[src/rtl/onehot_serial_encoder.sv]
// Serial multi-hot to binary encoder: accepts a request vector and streams the
// index of every set bit, lowest first, over a valid/ready output.
module onehot_serial_encoder #(
  parameter  int N = 8,
  localparam int W = $clog2(N)
) (
  input  logic         clk,
  input  logic         rst_n,
  input  logic         req_valid,
  output logic         req_ready,
  input  logic [N-1:0] req_vec,
  input  logic         flush,
  output logic         idx_valid,
  input  logic         idx_ready,
  output logic [W-1:0] idx,
  output logic         idx_last,
  output logic         zero_seen,
  output logic [W:0]   bit_count
);

  // state | meaning
  // IDLE  | ready for a new vector, no index beat pending
  // DRAIN | emitting indices of the bits still set in pending_q
  typedef enum logic {IDLE, DRAIN} state_t;

  state_t       state_q, state_d;
  logic [N-1:0] pending_q, pending_d;
  logic [W:0]   bit_count_q, bit_count_d;
  logic         zero_seen_q, zero_seen_d;

  logic [W-1:0] low_idx;
  logic [W:0]   req_pop;
  logic         single_bit;

  // Priority scan from the top so the lowest set bit wins.
  always_comb begin
    low_idx = '0;
    for (int i = N - 1; i >= 0; i--) begin
      if (pending_q[i]) low_idx = W'(i);
    end
  end

  always_comb begin
    req_pop = '0;
    for (int i = 0; i < N; i++) begin
      req_pop = req_pop + (W+1)'(req_vec[i]);
    end
  end

  assign single_bit = (pending_q != '0) && ((pending_q & (pending_q - N'(1))) == '0);

  always_comb begin
    state_d     = state_q;
    pending_d   = pending_q;
    bit_count_d = bit_count_q;
    zero_seen_d = 1'b0;
    case (state_q)
      IDLE: begin
        if (req_valid && !flush) begin
          if (req_vec != '0) begin
            pending_d   = req_vec;
            bit_count_d = req_pop;
            state_d     = DRAIN;
          end else begin
            bit_count_d = '0;
            zero_seen_d = 1'b1;
          end
        end
      end
      DRAIN: begin
        if (flush) begin
          pending_d = '0;
          state_d   = IDLE;
        end else if (idx_ready) begin
          pending_d = pending_q & (pending_q - N'(1));
          if (single_bit) state_d = IDLE;
        end
      end
      default: begin
        pending_d = '0;
        state_d   = IDLE;
      end
    endcase
  end

  always_ff @(posedge clk or negedge rst_n) begin
    if (!rst_n) begin
      state_q     <= IDLE;
      pending_q   <= '0;
      bit_count_q <= '0;
      zero_seen_q <= 1'b0;
    end else begin
      state_q     <= state_d;
      pending_q   <= pending_d;
      bit_count_q <= bit_count_d;
      zero_seen_q <= zero_seen_d;
    end
  end

  assign req_ready = (state_q == IDLE);
  assign idx_valid = (state_q == DRAIN);
  assign idx       = low_idx;
  assign idx_last  = (state_q == DRAIN) && single_bit;
  assign zero_seen = zero_seen_q;
  assign bit_count = bit_count_q;

endmodule

[config.mk]
export PLATFORM = asap7
export DESIGN_NAME = onehot_serial_encoder
export DESIGN_NICKNAME = d
export VERILOG_FILES = /design/src/rtl/onehot_serial_encoder.sv
export SDC_FILE = /design/constraint.sdc
export NUM_CORES = 1
export LEC_CHECK = 0
export BUFFER_PORTS_ARGS = -buffer_cell BUFx2_ASAP7_75t_R
export CAP_MARGIN = 25
export CORE_AREA = 1 1 6.1 6.3
export CORNER = TC
export CTS_BUF_LIST = BUFx16f_ASAP7_75t_R
export DETAILED_ROUTE_END_ITERATION = 10
export DIE_AREA = 0 0 7.1 7.3
export PLACE_DENSITY_LB_ADDON = 0.15
export SYNTH_ARGS = -nofsm -noshare
export SYNTH_HDL_FRONTEND = slang
export SYNTH_SLANG_ARGS = --single-unit
[constraint.sdc]
# times in ps, capacitances in fF
create_clock -name clk -period 633 [get_ports clk]
set_input_delay 126.6 -clock clk [delete_from_list [all_inputs] [get_ports clk]]
set_output_delay 126.6 -clock clk [all_outputs]
set_load 1 [all_outputs]
---- Yosys cells after proc, flatten, opt, wreduce, memory -nomap -nowiden ----
Index checks and enable logic that the tools add are counted.
word-level totals
  register bits after elaboration ......... 14
  bits in latches ......................... 0
  bits in writable memories ............... 0
  memory bits (read-only) ................. 0
  input bits .............................. 13
  output and inout bits ................... 11
  logic and storage cells ................. 49
  memories kept ........................... 0
cells by class
  add/sub/neg operators ................... 8
  multiply operators ...................... 0
  divide/modulo/power cells ............... 0
  order comparisons ....................... 0
  equal/unequal tests ..................... 3
  shifts and indexed selects .............. 0
  muxes and demuxes ....................... 23
  bitwise logic cells ..................... 2
  reduce and logical (&&, ||, !) cells .... 9
operator list
  kind                                                    count
  two-way mux 8 bit                                       4
  two-way mux 3 bit                                       8
  adder 4 x 1 -> 4 bit                                    4
  case mux 8 bit (2 select lines)                         1
  nonzero test 8 bit                                      2
  AND 8 bit                                               1
  zero test 8 bit                                         1
  two-way mux 1 bit                                       8
  subtractor 8 x 1 -> 8 bit (second input constant)       1
  adder 3 x 1 -> 4 bit                                    1
  two-way mux 4 bit                                       1
  inequality test 2 x 1 -> 1 bit (second input constant)  2
  adder 2 x 1 -> 3 bit                                    1
  logical AND 1 bit                                       3
  inequality test 3 bit (second input constant)           1
  AND reduction 3 bit                                     1
  adder 1 x 1 -> 2 bit                                    1
  case mux 1 bit (2 select lines)                         1
  AND reduction 2 bit                                     1
  zero test 1 bit                                         1
  NOT 1 bit                                               1

---- Logic depth before layout (Yosys ltp) ----
Gate-level depths: netlist (run 1).
  depth after elaboration ................. 8
  depth in mapped cells ................... 10
  mapped depth without buffers ............ 10

---- Worst setup path before layout (run 1) ----
No wires, ideal clock.
  kind .................................... input to register
  from .................................... in req_vec[0]
  to ...................................... reg bit_count_q[1], in the netlist bit_count[1]
  setup time .............................. 18.8 ps
  arrival ................................. 451.7 ps
  setup slack ............................. 162.4 ps
  cell stages on the path ................. 10
  buffers on the path ..................... 0
  cell sequence ........................... INVx1 > FAx1 > FAx1 > INVx1 > FAx1 > INVx1 > NAND2x1 > FAx1 > OR2x2 > OA21x2
on the way
  longest elaborated chain between the ends .. 8
  elaborated cells between the ends (all ways) .. 9
  those cells by class .................... add/sub: 7; mux: 1; reduce/logical: 1
ends and longest elaborated chain
  what                               RTL line  RTL
  start, declared                    11        input logic [N-1:0] req_vec,
  adder 1 x 1 -> 2 bit               46        req_pop = req_pop + (W+1)'(req_vec[i]);
  adder 2 x 1 -> 3 bit               46
  adder 3 x 1 -> 4 bit               46
  adder 4 x 1 -> 4 bit (4 in a row)  46
  two-way mux 4 bit (*)              60        if (req_vec != '0) begin
  end signal, assigned               95        bit_count_q <= bit_count_d;
  end, declared                      28        logic [W:0] bit_count_q, bit_count_d;
Every way passes the cells marked *; elsewhere a longest branch is shown, timed or not.
A chain may end at the register's enable or synchronous reset.

---- Worst setup path in the final report (run 1) ----
Same ends and word-level chain as after synthesis.

==> key figures, run 1 <==
Run status
  • Status: completed

Detailed routing
  • M2 wire length: 91 um
  • M4 WL: 29 um
  • Final WL: 277 um
  • Initial detailed-routing violation count: 57
  • DR vias: 1086
  • Post-route DRC: 0
  • Wire per inst: 1.52 um
  • Post-DR vias/cell: 5.97
  • First-pass iteration count of the detailed router: 3
  • Routed wl M3: 142 um
  • ANT nets after route: 0

Yosys
  • Mapped Area: 14.7 um2
  • Yosys cell types: 32
  • Synth area leaders: DFFASRHQNx1, INVx1, FAx1
  • Yosys top cell area share: 36.2%
  • Synth warn: 1
  • Sequential area share after synthesis: 36.2%
  • #FFs+latches synth: 14
  • Most frequent cell after synthesis: INVx1
  • Synth cell count leaders: INVx1, DFFASRHQNx1, NAND2x1, OA21x2
  • Primary FF master, synth: DFFASRHQNx1
  • Post-synthesis cell count: 110
  • Yosys top cell by area: DFFASRHQNx1
  • Syn Area/Cell: 0.133 um2
  • Asr flop ratio synth: 100%

Placement
  • Cell total after placement: 178
  • Port Buf Inserts: 23
  • Final HPWL DP: 216 um
  • Placed cell areas: 17.4 um2
  • Final RePlAce weighted congestion: 0.500

Clock network
  • TritonCTS clock tree: done
  • Cts bufs inserted: 3
  • Clock root buffer: BUFx16f
  • CTS clk-pin slew, worst paths: 9 ps
  • Clock buffer depth: 2
  • Worst skew pair latency: 35 ps
  • PostCTS Resize Cnt: 0
  • H-tree depth: 1
  • Cts hold-fix bufs: 0
  • Post-CTS Setup Repair Bufs: 0
  • Clock Sinks: 14

Finish
  • Inserted Diodes: 0
  • Final #Nets: 162
  • Share of cells above drive strength 1: 38.2%
  • Final std cells w/o fill: 182
  • Fin area: 18.4 um2
  • FILL cells: 155
  • P&R area growth vs syn: 25.3%
  • Layout Utilization: 71.3%

Critical path
  • Reg2Reg Depth: 4
  • Largest delay share family, worst path: adder cells
  • Worst path slowest cell: FAx1
  • Worst flop-to-flop path startpoint: idx_valid$_DFF_PN0_
  • Critical Path Max Stage Delay: 65 ps
  • Reg2Reg Capture Point: pending_q[6]$_DFFE_PN0P_
  • Cell chain of the critical path: BUFx2, INVx1, FAx1, FAx1, INVx1, FAx1, INVx1, NAND2x1, FAx1, OR2x2, OA21x2
  • Worst Path Arrival: 494 ps
  • Reg2Reg Setup Slack: 365 ps
  • Crit end category: flop
  • Critical path type: in2reg
  • Crit-path most repeated cell: FAx1
  • Max FO, Critical Path: 3
  • Crit start category: primary input
  • WP data required: 649 ps
  • WP buf/inv: 4

Timing
  • Worst slew pin tran: 107 ps
  • # setup viols final: 0
  • Fin. Hold Viols: 0
  • Clock period minus final worst setup slack: 478 ps
  • RSZ-0062 raised after global routing: no
  • Final setup TNS: 0 ps
  • Count of pins over their slew limit: 0
  • Final period utilization: 75.5%
  • Highest Clock Rate: 2090 MHz
  • Relative slew slack: 66.6%
  • Final Skew: 1.04 ps

Pwr
  • Lkg Pwr: 0.0124 uW
  • Power density over cell area: 10100 nW/um2
  • Net Switching: 66.0 uW
  • Reg power frac: 27.1%
  • Worst vdd ir: 4.80 mV
  • Comb power frac: 48.7%
  • Internal: 119 uW
  • Switching Share: 35.7%
  • Clk pwr share: 24.2%

Min path
  • Hold path depth: 1
  • Hold Path Class: reg2reg
  • Worst min-delay path startpoint: bit_count[3]$_DFFE_PN0P_
  • Hold path endpoint: bit_count[3]$_DFFE_PN0P_

Floorplan
  • # rows: 19
  • Die Y: 7.30 um
  • Die area: 51.8 um2
  • Top-Level Pins: 24
  • Die width: 7.10 um
  • Starting Density: 56.9%
  • Core area: 25.8 um2

Global route
  • Gr usage total: 7.10%
  • Largest net degree at the start of global routing: 15
  • First-pass GRT wire length: 462 um
  • Vias in the first global route: 1072
  • Grt ovf: 0

Job
  • Max Cap Violations: 0
## power by group through the flow
stage / Clock (uW) / Combinational, uW / Sequential [uW]
floorplan: 0 / 79.3 / 45.9
global placement: 0 / 88.4 / 49.7
detailed placement: 0 / 89.5 / 50.3
CTS: 45.0 / 90.1 / 49.9
global route: 45.8 / 93.8 / 50.9
finish: 44.6 / 89.9 / 50.1
## final cells by class
type | instances | area, um2 | area share, %
Tap cell | 38 | 1.11 | 6.03
Inverter | 19 | 0.831 | 4.52
Clock inverter | 1 | 0.0583 | 0.317
Timing Repair Buffer | 23 | 1.68 | 9.13
Clock buffer | 3 | 0.962 | 5.24
Sequential cell | 14 | 5.31 | 28.9
Multi-Input combinational cell | 70 | 7.81 | 42.5
Tie cell | 14 | 0.612 | 3.33
## flip-flops by register name, indices dropped and copies added, names as in the netlist
register	flops
bit_count	4
pending_q	8
idx_valid	1
zero_seen	1
## kinds of logic (layout without fill, tap and decap cells)
family | after synthesis | count (layout) | share of synthesized area, %
other | 1 | 14 | 0.298
AOI/OAI and AO/OA | 31 | 31 | 24.0
and+or+nand+nor | 31 | 31 | 19.5
adders and majority gates | 5 | 5 | 6.46
xor gates and xnor gates | 3 | 3 | 3.38
buffers and inverters | 25 | 46 | 10.2
DFF | 14 | 14 | 36.2
## how the worst max path moves through the flow
stage | start | to | slack [ps] | cells after the start
final | req_vec[0] | bit_count[1]$_DFFE_PN0P_ | 155 | 11
after global routing | req_vec[0] | bit_count[1]$_DFFE_PN0P_ | 133 | 11
after CTS | req_vec[0] | bit_count[1]$_DFFE_PN0P_ | 154 | 11
after detailed placement | req_vec[0] | bit_count[1]$_DFFE_PN0P_ | 117 | 11
after global placement | req_vec[0] | bit_count[1]$_DFFE_PN0P_ | 125 | 11
after floorplan | req_vec[0] | bit_count[1]$_DFFE_PN0P_ | 162 | 10
## cells in the final DEF, fill, tap and decap left out, types with 3 or more instances in the layout
| cell | instances |
|---|---|
| BUFx2 | 23 |
| AO22x2 | 5 |
| OA21x2 | 7 |
| DFFASRHQNx1 | 14 |
| OAI21x1 | 6 |
| FAx1 | 4 |
| AND3x1 | 6 |
| AO21x1 | 6 |
| BUFx16f | 3 |
| NAND2x1 | 7 |
| TIEHIx1 | 14 |
| AND2x2 | 4 |
| OR2x2 | 3 |
| INVx1 | 19 |
## layer usage
metal	global-route usage (%)	vias to the layer above	part of all wire (%)
M2	14.0	594	33
M4	2.68	15	10
M5	2.39	0	4.3
M1	-	409	-
M6	0	0	0
M7	0	-	0
M3	15.5	68	51
## per-stage QoR
step,hold slack [ps],worst slack (ps),power (uW)
floorplan,54.8,162,125
global placement,56.8,125,138
detailed placement,57.1,117,140
CTS,57.1,154,185
global route,58.7,133,190
finish,57.2,155,185
Note: power is estimated with default switching activity, not from simulation.
==> inputs of run 2 (changes only) <==
CORE_AREA = 1 1 6.4 6.6   (was 1 1 6.1 6.3)
DIE_AREA = 0 0 7.4 7.6   (was 0 0 7.1 7.3)
clock period = 497 ps   (was 633 ps; I/O delays follow)
==> key figures, run 2 (synthesized netlist as in run 1, its figures left out) <==
Clock network
  • Worst skew pair latency: 36 ps
  • Cts bufs inserted: 3
  • Clock root buffer: BUFx16f
  • Cts hold-fix bufs: 0
  • Clock buffer depth: 2
  • Post-CTS Setup Repair Bufs: 0
  • Clock Sinks: 14
  • H-tree depth: 1
  • CTS clk-pin slew, worst paths: 9 ps
  • TritonCTS clock tree: done
  • PostCTS Resize Cnt: 0

Pwr
  • Lkg Pwr: 0.0124 uW
  • Worst vdd ir: 7.29 mV
  • Power density over cell area: 12800 nW/um2

Floorplan
  • Starting Density: 50.8%
  • Core area: 28.9 um2
  • Die Y: 7.60 um
  • Die width: 7.40 um
  • Die area: 56.2 um2
  • # rows: 20
  • Top-Level Pins: 24

Placement
  • Port Buf Inserts: 23
  • Pre-CTS WS: -5.29 ps
  • Placed cell areas: 17.4 um2
  • Final RePlAce weighted congestion: 0.491
  • Final HPWL DP: 227 um

Critical path
  • Reg2Reg Setup Slack: 234 ps
  • Reg2Reg Capture Point: pending_q[6]$_DFFE_PN0P_
  • Crit path from: req_vec[0]
  • Crit end category: flop
  • WP data required: 514 ps
  • Max FO, Critical Path: 3
  • Crit start category: primary input
  • Worst Path Arrival: 482 ps
  • Reg2Reg Depth: 4
  • Worst flop-to-flop path startpoint: idx_valid$_DFF_PN0_
  • Setup crit end: bit_count[1]$_DFFE_PN0P_
  • Critical path type: in2reg

Timing
  • Highest Clock Rate: 2150 MHz
  • # setup viols final: 0
  • Final setup TNS: 0 ps
  • Final Skew: 1.22 ps
  • RSZ-0062 raised after global routing: no
  • Fin. Hold Viols: 0
  • Clock period minus final worst setup slack: 465 ps
  • Final period utilization: 93.7%
  • Worst setup margin: 31.5 ps
  • Relative slew slack: 68.1%
  • Worst slew pin tran: 102 ps
  • Count of pins over their slew limit: 0

Detailed routing
  • ANT nets after route: 0
  • Wire per inst: 1.57 um
  • Initial detailed-routing violation count: 26
  • First-pass iteration count of the detailed router: 2
  • DR vias: 1091
  • Post-route DRC: 0
  • Post-DR vias/cell: 5.93
  • Final WL: 289 um
  • M4 WL: 20 um
  • M2 wire length: 100 um
  • Routed wl M3: 152 um

Finish
  • Share of cells above drive strength 1: 38.2%
  • Most flops, register: pending_q
  • FILL cells: 169
  • Number of flip-flops in the largest register: 8
  • Final #Nets: 162
  • Inserted Diodes: 0
  • P&R area growth vs syn: 25.7%
  • Most common cell after layout, fill and taps aside: BUFx2
  • Layout Utilization: 63.8%
  • Multi-input logic area: 7.81 um2
  • Most frequent cells in the layout: BUFx2, INVx1, DFFASRHQNx1, TIEHIx1
  • Fin area: 18.4 um2
  • Total area of sequential cells: 5.31 um2

Global route
  • Largest net degree at the start of global routing: 15
  • Gr usage total: 6.78%
  • Vias in the first global route: 1068
  • First-pass GRT wire length: 478 um
  • Grt ovf: 0

Run status
  • Status: completed

Job
  • Max Cap Violations: 0

Min path
  • Hold path depth: 1
  • Hold Path Class: reg2reg
==> run 2: cell counts in the layout (fill, tap and decap cells not counted) <==
Identical to the previous run, type by type.
==> run 2: how the worst min path moves through the flow <==
stage	startpoint	end	slack [ps]
6_report	bit_count[3]$_DFFE_PN0P_	bit_count[3]$_DFFE_PN0P_	57
3_5_place_dp	bit_count[3]$_DFFE_PN0P_	bit_count[3]$_DFFE_PN0P_	58
4_1_cts	bit_count[3]$_DFFE_PN0P_	bit_count[3]$_DFFE_PN0P_	58
5_1_grt	bit_count[3]$_DFFE_PN0P_	bit_count[3]$_DFFE_PN0P_	60
3_3_place_gp	bit_count[3]$_DFFE_PN0P_	bit_count[3]$_DFFE_PN0P_	57
2_1_floorplan	bit_count[3]$_DFFE_PN0P_	bit_count[3]$_DFFE_PN0P_	55
==> run 2: layer usage <==
metal | GRT usage, % | part of all wire (%) | vias to the layer above
M1 | - | - | 409
M2 | 13.9 | 35 | 605
M3 | 14.1 | 53 | 58
M4 | 2.26 | 6.9 | 19
M5 | 2.84 | 5.2 | 0
M6 | 0 | 0 | 0
M7 | 0 | 0 | -
==> run 2: through the flow <==
stage / cells / power [uW] / hold slack (ps)
floorplan: 123 / 160 / 54.8
finish: 184 / 235 / 56.7
CTS: 184 / 236 / 57.6
global route: 184 / 243 / 60.2
global placement: 180 / 176 / 56.7
detailed placement: 180 / 178 / 57.7
==> run 2: report_power, final <==
group	internal [uW]	switching [uW]	leakage, uW
clock network	42.2	15.6	0.00159
logic	62.2	51.5	0.00850
registers	46.6	17.1	0.00228
total	151	84.1	0.0124
==> run 2: cell type report <==
type,count,share of cell area (%)
multi-input combinational,70,42.4
clock buffer,3,5.22
clock inverter,1,0.316
timing repair buffer,23,9.10
tie,14,3.32
sequential,14,28.8
tap,40,6.33
inverter,19,4.51
==> run 2: critical path: stages <==
cell     delay (ps)
BUFx2            17
INVx1            18
FAx1             68
FAx1             66
INVx1            20
FAx1             55
INVx1            18
NAND2x1          24
FAx1             46
OR2x2            27
OA21x2           21
